$ cat config.mk
export PLATFORM = asap7
export DESIGN_NAME = machine_timer
export DESIGN_NICKNAME = d
export VERILOG_FILES = /design/src/rtl/machine_timer.sv
export SDC_FILE = /design/constraint.sdc
export NUM_CORES = 1
export LEC_CHECK = 0
export ABC_AREA = 1
export BUFFER_PORTS_ARGS = -buffer_cell BUFx2_ASAP7_75t_R
export CAP_MARGIN = 20
export CORE_MARGIN = 1.2
export CORE_UTILIZATION = 57
export CORNER = TC
export CTS_CLUSTER_DIAMETER = 40
export CTS_CLUSTER_SIZE = 8
export DETAILED_ROUTE_END_ITERATION = 10
export PLACE_DENSITY = 0.87
export SETUP_SLACK_MARGIN = 30.0
export SYNTH_ARGS = -nofsm -noshare
export SYNTH_HDL_FRONTEND = slang
export SYNTH_SLANG_ARGS = --single-unit
export TNS_END_PERCENT = 50
$ cat constraint.sdc
# times in ps, capacitances in fF
create_clock -name clk -period 310 [get_ports clk]
set_input_delay 31 -clock clk [delete_from_list [all_inputs] [get_ports clk]]
set_output_delay 31 -clock clk [all_outputs]
set_load 2 [all_outputs]
$ cat src/rtl/machine_timer.sv
// machine_timer: RISC-V machine timer with a 64-bit mtime counter, a programmable
// prescaler, a 64-bit mtimecmp compare register and optional periodic reload.
// The FSM state is visible through the STATUS register (index 6, bits[2:1]).
//
// Register port handshake: there is no valid/ready pair. A write is accepted
// on every rising clock edge where wr_en is high, one write per cycle, and
// takes effect at that edge. A read is purely combinational on rd_addr and
// returns the registered values, so the result of a write becomes visible in
// the following cycle (no write forwarding).
module machine_timer #(
  parameter int X_LEN      = 32,
  parameter int PRESCALE_W = 8
) (
  input  logic             clk,
  input  logic             reset,
  input  logic             enable,
  input  logic             wr_en,
  input  logic [2:0]       wr_addr,
  input  logic [X_LEN-1:0] wr_data,
  input  logic [2:0]       rd_addr,
  output logic [X_LEN-1:0] rd_data,
  input  logic             irq_ack,
  output logic             timer_timeout
);

  // Register indices
  localparam logic [2:0] A_MTIME_LO    = 3'd0;
  localparam logic [2:0] A_MTIME_HI    = 3'd1;
  localparam logic [2:0] A_MTIMECMP_LO = 3'd2;
  localparam logic [2:0] A_MTIMECMP_HI = 3'd3;
  localparam logic [2:0] A_CTRL        = 3'd4;
  localparam logic [2:0] A_PERIOD      = 3'd5;
  localparam logic [2:0] A_STATUS      = 3'd6;

  typedef enum logic [1:0] {
    ST_ARMED = 2'd0,
    ST_FIRED = 2'd1,
    ST_ACKED = 2'd2
  } state_t;

  // Architectural state
  logic [63:0]           r_mtime;
  logic [63:0]           r_mtimecmp;
  logic                  r_en;
  logic                  r_periodic;
  logic [PRESCALE_W-1:0] r_prescale;
  logic [31:0]           r_period;
  logic [PRESCALE_W-1:0] r_presc_cnt;
  state_t                r_state;
  state_t                w_state_next;

  // Decoded strobes and datapath helpers
  logic        w_run;
  logic        w_tick;
  logic        w_match;
  logic        w_wr_mtime_lo;
  logic        w_wr_mtime_hi;
  logic        w_wr_cmp_lo;
  logic        w_wr_cmp_hi;
  logic        w_wr_cmp;
  logic        w_wr_ctrl;
  logic        w_wr_period;
  logic        w_reload;
  logic [63:0] w_mtime_inc;
  logic [63:0] w_cmp_reload;
  logic [31:0] w_wdata32;

  assign w_wdata32     = wr_data[31:0];
  assign w_run         = r_en && enable;
  assign w_tick        = w_run && (r_presc_cnt == r_prescale);
  assign w_match       = r_en && (r_mtime >= r_mtimecmp);

  assign w_wr_mtime_lo = wr_en && (wr_addr == A_MTIME_LO);
  assign w_wr_mtime_hi = wr_en && (wr_addr == A_MTIME_HI);
  assign w_wr_cmp_lo   = wr_en && (wr_addr == A_MTIMECMP_LO);
  assign w_wr_cmp_hi   = wr_en && (wr_addr == A_MTIMECMP_HI);
  assign w_wr_cmp      = w_wr_cmp_lo || w_wr_cmp_hi;
  assign w_wr_ctrl     = wr_en && (wr_addr == A_CTRL);
  assign w_wr_period   = wr_en && (wr_addr == A_PERIOD);

  // Auto-reload only when acknowledging a fired periodic timer and software
  // is not simultaneously writing mtimecmp (the explicit write wins).
  assign w_reload      = (r_state == ST_FIRED) && irq_ack && r_periodic && !w_wr_cmp;

  assign w_mtime_inc   = r_mtime + 64'd1;
  assign w_cmp_reload  = r_mtimecmp + {32'd0, r_period};

  assign timer_timeout = (r_state == ST_FIRED);

  // Prescaler: counts while running, clears on terminal count, stop or CTRL write
  always_ff @(posedge clk) begin
    if (reset) begin
      r_presc_cnt <= '0;
    end else if (w_wr_ctrl || !w_run || w_tick) begin
      r_presc_cnt <= '0;
    end else begin
      r_presc_cnt <= r_presc_cnt + 1'b1;
    end
  end

  // mtime: a software write to either half drops that cycle's tick entirely
  always_ff @(posedge clk) begin
    if (reset) begin
      r_mtime <= '0;
    end else if (w_wr_mtime_lo) begin
      r_mtime[31:0] <= w_wdata32;
    end else if (w_wr_mtime_hi) begin
      r_mtime[63:32] <= w_wdata32;
    end else if (w_tick) begin
      r_mtime <= w_mtime_inc;
    end
  end

  // mtimecmp: software writes take priority over the periodic reload
  always_ff @(posedge clk) begin
    if (reset) begin
      r_mtimecmp <= '1;
    end else if (w_wr_cmp_lo) begin
      r_mtimecmp[31:0] <= w_wdata32;
    end else if (w_wr_cmp_hi) begin
      r_mtimecmp[63:32] <= w_wdata32;
    end else if (w_reload) begin
      r_mtimecmp <= w_cmp_reload;
    end
  end

  // CTRL and PERIOD registers
  always_ff @(posedge clk) begin
    if (reset) begin
      r_en       <= 1'b0;
      r_periodic <= 1'b0;
      r_prescale <= '0;
      r_period   <= '0;
    end else begin
      if (w_wr_ctrl) begin
        r_en       <= wr_data[0];
        r_periodic <= wr_data[1];
        r_prescale <= wr_data[8 +: PRESCALE_W];
      end
      if (w_wr_period) begin
        r_period <= w_wdata32;
      end
    end
  end

  // FSM state register
  always_ff @(posedge clk) begin
    if (reset) begin
      r_state <= ST_ARMED;
    end else begin
      r_state <= w_state_next;
    end
  end

  // FSM next state; the unused encoding behaves as ARMED
  always_comb begin
    w_state_next = r_state;
    case (r_state)
      ST_FIRED: begin
        if (w_wr_cmp) begin
          w_state_next = ST_ARMED;
        end else if (irq_ack) begin
          w_state_next = r_periodic ? ST_ARMED : ST_ACKED;
        end
      end
      ST_ACKED: begin
        if (w_wr_cmp) begin
          w_state_next = ST_ARMED;
        end
      end
      default: begin
        w_state_next = w_match ? ST_FIRED : ST_ARMED;
      end
    endcase
  end

  // Combinational register read mux
  always_comb begin
    rd_data = '0;
    case (rd_addr)
      A_MTIME_LO:    rd_data[31:0] = r_mtime[31:0];
      A_MTIME_HI:    rd_data[31:0] = r_mtime[63:32];
      A_MTIMECMP_LO: rd_data[31:0] = r_mtimecmp[31:0];
      A_MTIMECMP_HI: rd_data[31:0] = r_mtimecmp[63:32];
      A_CTRL: begin
        rd_data[0]              = r_en;
        rd_data[1]              = r_periodic;
        rd_data[8 +: PRESCALE_W] = r_prescale;
      end
      A_PERIOD:      rd_data[31:0] = r_period;
      A_STATUS: begin
        rd_data[0]   = timer_timeout;
        rd_data[2:1] = r_state;
      end
      default:       rd_data = '0;
    endcase
  end

endmodule

After elaboration in Yosys (flattened, before gate mapping)
Index checks and enable logic that the tools add are counted.
{"block": "totals", "regBits": 180, "in_bits": 43, "output_inout_bits": 33}
{"block": "op_classes", "addsub": 3, "magnitude_cmp": 1, "eq_ne": 18, "muxes": 19, "bitwise_logic": 2, "reduce_logical": 29}
{"cell": "32-bit two-way mux", "count": 6}
{"cell": "64-bit two-way mux", "count": 2}
{"cell": "16-bit one-hot mux with 5 select lines", "count": 1}
{"cell": "64-bit by 1-bit adder with 64-bit output (second input constant)", "count": 1}
{"cell": "64-bit by 32-bit adder with 64-bit output", "count": 1}
{"cell": "64-bit greater-or-equal comparator", "count": 1}
{"cell": "8-bit one-hot mux with 6 select lines", "count": 1}
{"cell": "5-bit one-hot mux with 5 select lines", "count": 1}
{"cell": "3-bit == test (second input constant)", "count": 5}
{"cell": "2-bit one-hot mux with 7 select lines", "count": 1}
{"cell": "3-bit by 2-bit == test with 1-bit output (second input constant)", "count": 4}
{"cell": "1-bit logical AND", "count": 12}
{"cell": "2-bit AND reduction", "count": 5}
{"cell": "8-bit by 1-bit adder with 8-bit output (second input constant)", "count": 1}
{"cell": "8-bit == test", "count": 1}
{"cell": "2-bit two-way mux", "count": 4}
{"cell": "2-bit nonzero test", "count": 4}
{"cell": "3-bit by 1-bit == test with 1-bit output (second input constant)", "count": 2}
{"cell": "3-bit zero test", "count": 2}
{"cell": "2-bit inequality test (second input constant)", "count": 3}
{"cell": "1-bit one-hot mux with 6 select lines", "count": 1}
{"cell": "2-bit one-hot mux with 2 select lines", "count": 1}
{"cell": "1-bit logical OR", "count": 3}
{"cell": "3-bit by 2-bit inequality test with 1-bit output (second input constant)", "count": 1}
{"cell": "6 further kinds", "count": 8}

Depth between registers and ports, before layout
Gate-level depths: netlist of run 1.
{"block": "depth", "ltp_word": 8, "ltp_mapped": 12, "mapped_depth_nobuf": 12}

Least setup slack after synthesis of run 1
Ideal clock, no wire load.
{"block": "synth_timing", "path_kind": "register to register", "startpoint": "register r_mtimecmp[0]", "endpoint": "register r_mtimecmp[48]", "arrival_time_ps": 311.4, "t_required_ps": 288.8, "path_slack_ps": -22.6, "path_stages_with_launch": 12, "path_buffers": 0, "synth_period_minus_slack_ps": 332.6, "path_cell_list": "DFFHQNx1 -> NOR2x1 -> FAx1 -> INVx1 -> NAND3x1 -> NAND2x1 -> NAND2x2 -> AOI21x1 -> OAI21x1 -> AOI21x1 -> XOR2x1 -> OAI21x1"}
{"block": "synth_via", "elab_chain_len": 3}
{"item": "from (decl)", "line": "43", "source": "logic [63:0] r_mtimecmp;"}
{"item": "from (signal assigned)", "line": "119", "source": "r_mtimecmp[31:0] <= w_wdata32;"}
{"item": "from (signal assigned)", "line": "123", "source": "r_mtimecmp <= w_cmp_reload;"}
{"item": "64-bit by 32-bit adder with 64-bit output", "line": "86", "source": "assign w_cmp_reload = r_mtimecmp + {32'd0, r_period};"}
{"item": "64-bit two-way mux", "line": "122", "source": "end else if (w_reload) begin"}
{"item": "32-bit two-way mux", "line": "120", "source": "end else if (w_wr_cmp_hi) begin"}
Every way passes these cells. The select of a mux whose other input is x is not followed.
A chain may end at the register's enable or synchronous reset.

Final worst setup path of run 1
{"block": "layout_timing", "startpoint": "register r_mtime[15]", "endpoint": "register r_mtime[48]"}
{"block": "layout_via", "elab_chain_len": 3}
{"item": "from (decl)", "line": "42", "source": "logic [63:0] r_mtime;"}
{"item": "from (signal assigned)", "line": "106", "source": "r_mtime[31:0] <= w_wdata32;"}
{"item": "from (signal assigned)", "line": "110", "source": "r_mtime <= w_mtime_inc;"}
{"item": "64-bit by 1-bit adder with 64-bit output", "line": "85", "source": "assign w_mtime_inc = r_mtime + 64'd1;"}
{"item": "64-bit two-way mux", "line": "109", "source": "end else if (w_tick) begin"}
{"item": "32-bit two-way mux", "line": "107", "source": "end else if (w_wr_mtime_hi) begin"}
Every way passes these cells. The select of a mux whose other input is x is not followed.

==> results of run 1 <==
## registers in the layout, summed over array words and instances (netlist names)
register     cells
r_state          2
r_prescale       8
r_periodic       1
r_en             1
r_mtimecmp      64
r_presc_cnt      8
r_mtime         64
r_period        32
## cell usage in the layout, fill, tap and decap left out, types with 15 or more instances in the layout
cell type,instances
BUFx3,520
INVx1,255
NAND2x1,245
NOR2x1,199
OAI21x1,194
AOI21x1,175
DFFHQNx1,164
AO21x1,122
OA21x2,99
AND2x2,87
AND3x1,84
BUFx6f,73
XOR2x2,72
INVx2,69
OA211x2,67
BUFx2,65
AO221x1,56
XNOR2x2,45
AO32x1,43
OR3x1,42
NAND2x2,40
NOR2x2,40
MAJx2,22
INVx3,19
XOR2x1,16
BUFx16f,16
DFFHQNx2,16
OR4x1,15
## power breakdown
group	switching, mW	leakage [nW]	internal [mW]
Clock	0.330	11.4	0.473
Combinational	0.636	341	0.447
Sequential	0.0205	40.1	0.715
## logic make-up (layout without fill, tap and decap cells)
family	Yosys count	after routing	synth area share, %
AO/OA/AOI/OAI	790	790	33.0
flip-flops	180	180	19.3
adder cells (fa/ha/maj)	23	23	1.14
XOR/XNOR	137	137	8.19
buffers and inverters	484	1050	9.90
AND/OR/NAND/NOR	819	819	28.5
## per-layer routing
metal | wire [um] | track usage, % | up-vias
M3 | 5140 | 40.2 | 4440
M1 | - | - | 9219
M5 | 1200 | 10.2 | 109
M4 | 2380 | 9.65 | 1234
M7 | 21 | 0.210 | -
M2 | 2470 | 38.7 | 14100
M6 | 116 | 0.334 | 10
## critical path, cell delays in order (launching register included)
cell      delay (ps)
DFFHQNx1          71
NOR2x1            27
NAND2x1           27
NOR2x2            20
NAND3x2           24
NOR2x2            29
NAND2x2           29
NOR2x2            23
BUFx6f            23
AOI21x1           14
OAI21x1           12
NAND2x1           18
AOI21x1           11
## per-stage QoR
| step | area, um2 | setup slack [ps] | std cells |
|---|---|---|---|
| 5_1_grt | 342 | -43.5 | 3159 |
| 3_5_place_dp | 306 | -26.5 | 2894 |
| 4_1_cts | 336 | -23.5 | 3106 |
| 6_report | 342 | -40.1 | 3159 |
| 2_1_floorplan | 274 | -13.9 | 2433 |
| 3_3_place_gp | 306 | -18.4 | 2894 |
## area by class of cell
class | instances | area (um2) | share of cell area [%]
multi-input cells | 1769 | 197 | 57.5
flip-flops and latches | 180 | 52.7 | 15.4
repair inverters | 1 | 0.146 | 0.0426
clock inverters | 8 | 0.714 | 0.209
well taps | 160 | 4.67 | 1.36
inverters | 350 | 17.4 | 5.07
repair buffers | 668 | 63.2 | 18.5
clock buffers | 23 | 6.74 | 1.97
## final timing paths
kind	from	end	slack [ps]
worst min register to register	r_presc_cnt[7]	r_presc_cnt[7]	72
worst min-delay path	wr_data[1]	r_periodic	4
worst max-delay path	r_mtime[15]	r_mtime[48]	-40
worst max register to register	r_mtime[15]	r_mtime[48]	-40
## cells in the mapped netlist, drive strengths merged, types with 2 or more instances
library cell  number  area (um2)
AND2              98        8.75
AND3              87        7.61
AND4              13        1.34
AO21             127        11.1
AO22              10        1.31
AO221             56        8.16
AO32              43        5.02
AOI21            175        20.4
AOI211             6        1.05
AOI22              8        1.17
AOI221             3       0.612
BUF              134        11.3
DFFHQN           180        52.5
INV              350        15.6
MAJ               22        2.89
NAND2            285        26.0
NAND3             20        3.60
NOR2             239        22.1
NOR3              12        2.06
OA21              99        10.1
OA211             67        7.81
OAI21            194        22.6
OAI22              2       0.292
OR2                5       0.437
OR3               42        3.67
OR4               17        1.75
XNOR2             49        7.92
XOR2              88        14.3
## what timing repair did
item / 4_1_cts / 5_1_grt
hold endpoints to repair: 26 / 0
resized for setup: 202 / 47
gates cloned: 5 / 1
setup buffers: 154 / 52
hold buffers: 22 / 0
pin swaps: 181 / 148
setup endpoints to repair: 156 / 157
==> flow_summary.toml, run 1 <==
[outcome]
status = "finished with violations"
failed_checks = "setup timing"

[global_route]
grt_overflow = 0
grt_pass1_wl_um = 14500
track_usage_pct = 20.2
grt_pass1_vias = 24500
grt_start_max_net_pins = 89

[final_layout]
nets = 3031
drive_gt1_share_pct = 44.0
finalCoreUtilization_pct = 72.8
num_antenna_cells = 0
fillCellCount = 1539
area_growth_pct = 25.8

[sta]
tightest_slew_ps = 245
fin_ws_ps = -40.1
max_freq_mhz = 2860
hold_ws_ps = 4.12
slew_headroom_pct = 23.4
tns_ps = -2626
finalCritPeriodShare_pct = 113
worst_clock_skew_ps = 8.04
setup_violations = 146
drv_slew = 0
hold_violations = 0
min_period_ps = 350
rsz0062_at_grt = "true"

[synthesis]
yosys_warnings = 1
syn_avg_cell_area_um2 = 0.112
syn_inst = 2433
synth.cell_area_um2 = 272
synth_cell_types = 50
synth-async-reset-ratio_pct = 0
synth-main-ff-cell = "DFFHQNx1"
syn_nets = 2477
ys_seq_elements = 180
yosysSeqAreaShare_pct = 19.3

[setup_path]
start_kind = "register"
crit_path_end_kind = "register"
cp.arrival_ps = 420
worst-setup-path-type = "reg -> reg"
worstPathRequired_ps = 380
worst-path-max-fanout = 6
reg2reg_depth = 12

[floorplanning]
rows = 80
fp.dieH_um = 24.2
coreArea_um2 = 470
die_area_um2 = 588
pin_count = 76
start_util_pct = 57.8
die_w_um = 24.2

[clock_tree]
clkTransAtPathRegs_ps = 15
cts_tree = "built"
cts_buffer_depth = 2
root_buffer = "BUFx8"
clock_latency_ps = 85
htree_num_levels = 4
cts_made_buffers = 17
clock-sinks = 180

[routing]
via_count = 29100
dr.pass1.iters = 7
viasPerCell = 9.22
route.detailed.drc = 0
wl_per_cell_um = 3.59
dr.first_iter.drc_count = 1031
antenna_left = 0
drt-total-wl_um = 11300

[pwr]
p_leak_nw = 393
vdd_ir_drop_max_v = 0.00544
power_mw = 2.62
power-per-cell-area_nw_per_um2 = 7660

[placed_design]
dp_hpwl_um = 7080
place.gp.congestion = 0.687
io_buffers = 75

[run]
cap_violations = 0

[min_path]
hold-path-cell-count = 3
hp-class = "in -> reg"
No activity file was read; power rests on OpenSTA's default activity.
==> inputs of run 2 (changes only) <==
--- a/config.mk
+++ b/config.mk
@@ -9,12 +9,12 @@
 export BUFFER_PORTS_ARGS = -buffer_cell BUFx2_ASAP7_75t_R
 export CAP_MARGIN = 20
 export CORE_MARGIN = 1.2
-export CORE_UTILIZATION = 57
+export CORE_UTILIZATION = 64
 export CORNER = TC
 export CTS_CLUSTER_DIAMETER = 40
 export CTS_CLUSTER_SIZE = 8
 export DETAILED_ROUTE_END_ITERATION = 10
-export PLACE_DENSITY = 0.87
+export PLACE_DENSITY = 0.92
 export SETUP_SLACK_MARGIN = 30.0
 export SYNTH_ARGS = -nofsm -noshare
 export SYNTH_HDL_FRONTEND = slang
==> constraint.sdc (replaced) <==
# times in ps, capacitances in fF
create_clock -name clk -period 360 [get_ports clk]
set_input_delay 36 -clock clk [delete_from_list [all_inputs] [get_ports clk]]
set_output_delay 36 -clock clk [all_outputs]
set_load 2 [all_outputs]
==> run 2 against run 1 <==
Against the previous run:
- the flow finishes with violations (slew limit)
- clock skew up 2.6 ps
- flip-flop and latch count stayed put
- clock power shrank 33%
- sequential power shrank 14%
- count of clock-buffer cells in the layout shrank 3
- final cell count down 7.8%
- global-route usage decreased by 1.0 points
- hold slack gained 0.47 ps
- die area shrank 9.9%
- worst setup slack improved by 43 ps
- combinational power fell by 23%
- sequential share of layout area increased by 1.6 points
- largest cell class unchanged
==> flow_summary.toml, run 2 (synthesis results as in run 1) <==
[final_layout]
nets = 2795
num_antenna_cells = 0
area_growth_pct = 15.1
reg_top3 = "r_mtime: 64 flops, r_mtimecmp: 64 flops, r_period: 32 flops"
drive_gt1_share_pct = 38.4
mostFrequentLayoutCell = "BUFx3"
final_area_um2 = 313
layout_common_cells = "BUFx3, INVx1, NAND2x1"
finalCoreUtilization_pct = 75.3

[global_route]
grt_start_max_net_pins = 89
grt_overflow = 0
grt_pass1_vias = 22000
track_usage_pct = 19.1
grt_pass1_wl_um = 12600

[placed_design]
io_buffers = 75
dp_hpwl_um = 6460
postPlaceCellArea_um2 = 280
place.gp.congestion = 0.743

[clock_tree]
clkTransAtPathRegs_ps = 21
clock-sinks = 180
cts_tree = "built"
clock_latency_ps = 97
htree_num_levels = 4
cts_buffer_depth = 2
root_buffer = "BUFx4"
cts_made_buffers = 17

[routing]
drt-total-wl_um = 9900
viasPerCell = 9.26
dr.pass1.iters = 6
route.detailed.drc = 0
antenna_left = 0
wl_per_cell_um = 3.40
dr.first_iter.drc_count = 962
via_count = 27000

[sta]
drv_slew = 41
finalCritPeriodShare_pct = 99.1
slew_headroom_pct = -16.0
setup_violations = 0
tightest_slew_ps = 371
hold_violations = 0
max_freq_mhz = 2800
worst_clock_skew_ps = 10.6
min_period_ps = 357
rsz0062_at_grt = "true"

[pwr]
vdd_ir_drop_max_v = 0.00375
p_switching_mw = 0.806
switching_share_pct = 40.2
intPower_mw = 1.20
p_leak_nw = 330
power-per-cell-area_nw_per_um2 = 6400
p_clk_share_pct = 26.8
p_seq_share_pct = 31.6
combPwrFrac_pct = 41.6

[setup_path]
crit_path_end_kind = "output port"
worstPathRequired_ps = 324
cp.arrival_ps = 321
worst-path-max-fanout = 2
start_kind = "register"
worst-setup-path-type = "reg -> out"

[floorplanning]
pin_count = 76
fp.dieH_um = 23.0
rows = 75
die_area_um2 = 530
coreArea_um2 = 416
die_w_um = 23.0
start_util_pct = 65.4

[run]
cap_violations = 0

[min_path]
hp-class = "in -> reg"

[outcome]
failed_checks = "slew limit"
status = "finished with violations"
==> run 2: cell count changes in the layout (fill, tap and decap cells not counted), sizes merged <==
cell and delta:
BUF -238, CKINVDC +2, INV +1
==> run 2: final cells by class <==
cell class | instances | area, um2
fillers | 1420 | 103
clock inverters | 12 | 1.75
well taps | 150 | 4.37
clock buffers | 20 | 4.13
multi-input cells | 1769 | 194
repair buffers | 433 | 38.7
inverters | 350 | 16.5
flip-flops and latches | 180 | 53.2
==> run 2: critical path, cell delays in order (launching register included) <==
cell	delay, ps
DFFHQNx1	59
INVx1	18
BUFx3	23
AO32x1	31
AO21x1	25
AO221x1	38
BUFx3	24
==> run 2: layer usage <==
metal	GRT usage (%)	vias to the layer above	routed length, um
M2	38.6	13300	2260
M5	7.80	65	883
M3	39.2	3940	4640
M7	0.412	-	30
M6	0.0116	12	37
M1	-	8759	-
M4	7.52	937	2050
==> run 2: what timing repair did <==
| action | in CTS | in global routing |
|---|---|---|
| hold buffers | 39 | 4 |
| resized for setup | 68 | 107 |
| hold endpoints to repair | 63 | 5 |
| pin swaps | 12 | 78 |
| cloned | 0 | 1 |
| setup buffers | 81 | 133 |
| endpoints found under the setup margin | 105 | 130 |
==> run 2: path summary, 6_finish.rpt <==
kind | to | cells past startpoint | from | slack (ps)
min | r_mtime[48] | 4 | wr_data[16] | 5
max reg2reg | r_mtimecmp[60] | 10 | r_period[20] | 9
min reg2reg | r_prescale[0] | 1 | r_prescale[0] | 70
max | rd_data[24] | 6 | r_mtime[24] | 3
==> run 2: power groups by stage <==
stage	Sequential, mW	Combinational [mW]	Clock (mW)
finish	0.633	0.833	0.537
CTS	0.633	0.737	0.523
global route	0.633	0.840	0.544
global placement	0.656	0.699	0
floorplan	0.649	0.596	0
detailed placement	0.657	0.709	0
==> run 2: stage by stage <==
stage	setup slack [ps]	hold slack [ps]	std cells	setup TNS, ps	power, mW
5_1_grt	-2.97	0.117	2914	-2.97	2.02
2_1_floorplan	30.6	46.8	2433	0	1.25
6_report	3.34	4.58	2914	0	2.00
4_1_cts	12.3	0.128	2776	0	1.89
3_3_place_gp	11.2	61.3	2624	0	1.35
3_5_place_dp	5.73	62.6	2624	0	1.37
==> inputs of run 3 (changes only) <==
--- a/config.mk
+++ b/config.mk
@@ -8,12 +8,15 @@
 export ABC_AREA = 1
 export BUFFER_PORTS_ARGS = -buffer_cell BUFx2_ASAP7_75t_R
 export CAP_MARGIN = 20
+export CELL_PAD_IN_SITES_DETAIL_PLACEMENT = 2
+export CELL_PAD_IN_SITES_GLOBAL_PLACEMENT = 2
 export CORE_MARGIN = 1.2
-export CORE_UTILIZATION = 64
+export CORE_UTILIZATION = 41
 export CORNER = TC
 export CTS_CLUSTER_DIAMETER = 40
 export CTS_CLUSTER_SIZE = 8
 export DETAILED_ROUTE_END_ITERATION = 10
+export GPL_TIMING_DRIVEN = 0
 export PLACE_DENSITY = 0.92
 export SETUP_SLACK_MARGIN = 30.0
 export SYNTH_ARGS = -nofsm -noshare
==> run 3 against run 2 <==
Against the previous run:
- the run ends with hold timing unresolved
- wire length up 37%
- hold slack got worse by 8.1 ps
- count of clock-buffer cells in the layout up 9
- via count rose by 2.1%
==> flow_summary.toml, run 3 (synthesis results as in run 1) <==
[sta]
finalCritPeriodShare_pct = 99.7
max_freq_mhz = 2790
tns_ps = 0
min_period_ps = 359
hold_ws_ps = -3.47
rsz0062_at_grt = "true"
drv_slew = 0
hold_violations = 6
setup_violations = 0
tightest_slew_ps = 96.4
slew_headroom_pct = 69.9
worst_clock_skew_ps = 21.1

[routing]
dr.pass1.iters = 5
antenna_left = 0
viasPerCell = 9.13
drt-total-wl_um = 13600
dr.first_iter.drc_count = 693
wl_per_cell_um = 4.50
via_count = 27600
route.detailed.drc = 0

[final_layout]
area_growth_pct = 17.8
finalCoreUtilization_pct = 49.1
num_antenna_cells = 0
layout_common_cells = "INVx1, NAND2x1, BUFx3"
reg_top3 = "r_mtime: 64 flops, r_mtimecmp: 64 flops, r_period: 32 flops"
drive_gt1_share_pct = 39.4
nets = 2813
mostFrequentLayoutCell = "INVx1"

[clock_tree]
cts_made_buffers = 17
clock-sinks = 180
clock_latency_ps = 96
cts_buffer_depth = 2
clkTransAtPathRegs_ps = 19
root_buffer = "BUFx8"
htree_num_levels = 4
cts_tree = "built"

[floorplanning]
coreArea_um2 = 652
rows = 94
pin_count = 76
die_w_um = 28.2
start_util_pct = 41.7
die_area_um2 = 793
fp.dieH_um = 28.2

[setup_path]
crit_path_end_kind = "register"
worst-setup-path-type = "reg -> reg"
worst-path-max-fanout = 7
start_kind = "register"
ff2ff_setup_slack_ps = 1
cp.arrival_ps = 439
worstPathRequired_ps = 440

[run]
cap_violations = 0

[global_route]
grt_start_max_net_pins = 17
grt_overflow = 0
track_usage_pct = 17.9
grt_pass1_wl_um = 16800
grt_pass1_vias = 24000

[min_path]
hp-class = "in -> reg"

[outcome]
failed_checks = "hold timing"
status = "finished with violations"

[pwr]
p_leak_nw = 338
vdd_ir_drop_max_v = 0.00397
power_mw = 2.32
power-per-cell-area_nw_per_um2 = 7230

[placed_design]
io_buffers = 74
place.gp.congestion = 0.700
dp_hpwl_um = 8860
==> run 3: cell types whose count changed in the layout (fill, tap and decap cells not counted), moves of 4 or more <==
cell     delta
BUFx3      -60
NAND2x1     -4
BUFx4f      +4
BUFx2      +62
BUFx6f     +13
BUFx16f    +16
INVx6       -5
INVx2      +13
INVx1      -11
BUFx10     -13
NAND2x2     +4
==> run 3: path summary, 6_finish.rpt <==
check                   end      startpoint  cells past startpoint
min reg2reg  r_presc_cnt[7]  r_presc_cnt[7]                      2
max reg2reg     r_mtime[44]     r_mtime[16]                     12
max             r_mtime[44]     r_mtime[16]                     12
min              r_periodic      wr_data[1]                      3
==> run 3: metrics by stage <==
stage | setup WS (ps) | area, um2 | instances
after floorplan | 30.6 | 272 | 2433
after global placement | -7.97 | 284 | 2743
after detailed placement | -16.8 | 284 | 2743
after CTS | 16.7 | 309 | 2923
after global routing | -2.23 | 320 | 3018
final | 1.21 | 320 | 3018
==> run 3: power by group <==
group / switching (mW) / internal, mW / total, mW / leakage (nW)
Combinational: 0.543 / 0.330 / 0.874 / 282
Clock: 0.290 / 0.517 / 0.807 / 13.9
Sequential: 0.0194 / 0.615 / 0.634 / 42.0
==> run 3: what timing repair did <==
item	in CTS	in global routing
endpoints found under the hold margin	8	0
hold buffers	9	0
setup endpoints to repair	136	131
setup buffers	138	95
cloned	1	0
gates resized for setup	113	92
pin swaps	68	102
==> run 3: worst max-delay path, stage by stage (launching register included) <==
cell	delay (ps)
DFFHQNx2	73
NOR2x1	26
NAND2x1	26
NOR2x2	20
NAND3x2	24
NOR2x2	25
BUFx12f	26
NAND2x2	24
BUFx3	26
OAI21x1	10
AO21x1	26
NAND2x1	15
AOI21x1	13
==> run 3: cell type report <==
cell class                 count  area [um2]
buffer                       134        12.4
clock buffer                  29        8.62
clock inverter                 3       0.496
fill                        4282         332
inverter                     350        16.6
multi-input combinational   1770         195
sequential                   180        53.3
tap                          236        6.88
timing repair buffer         316        27.4
==> run 3: metal layers <==
metal	up-vias	GRT usage (%)	routed length, um
M4	673	5.93	1930
M1	8795	-	-
M2	15200	35.2	3800
M5	34	7.07	985
M3	2860	38.5	6760
M7	-	0.274	53
M6	16	0.417	53
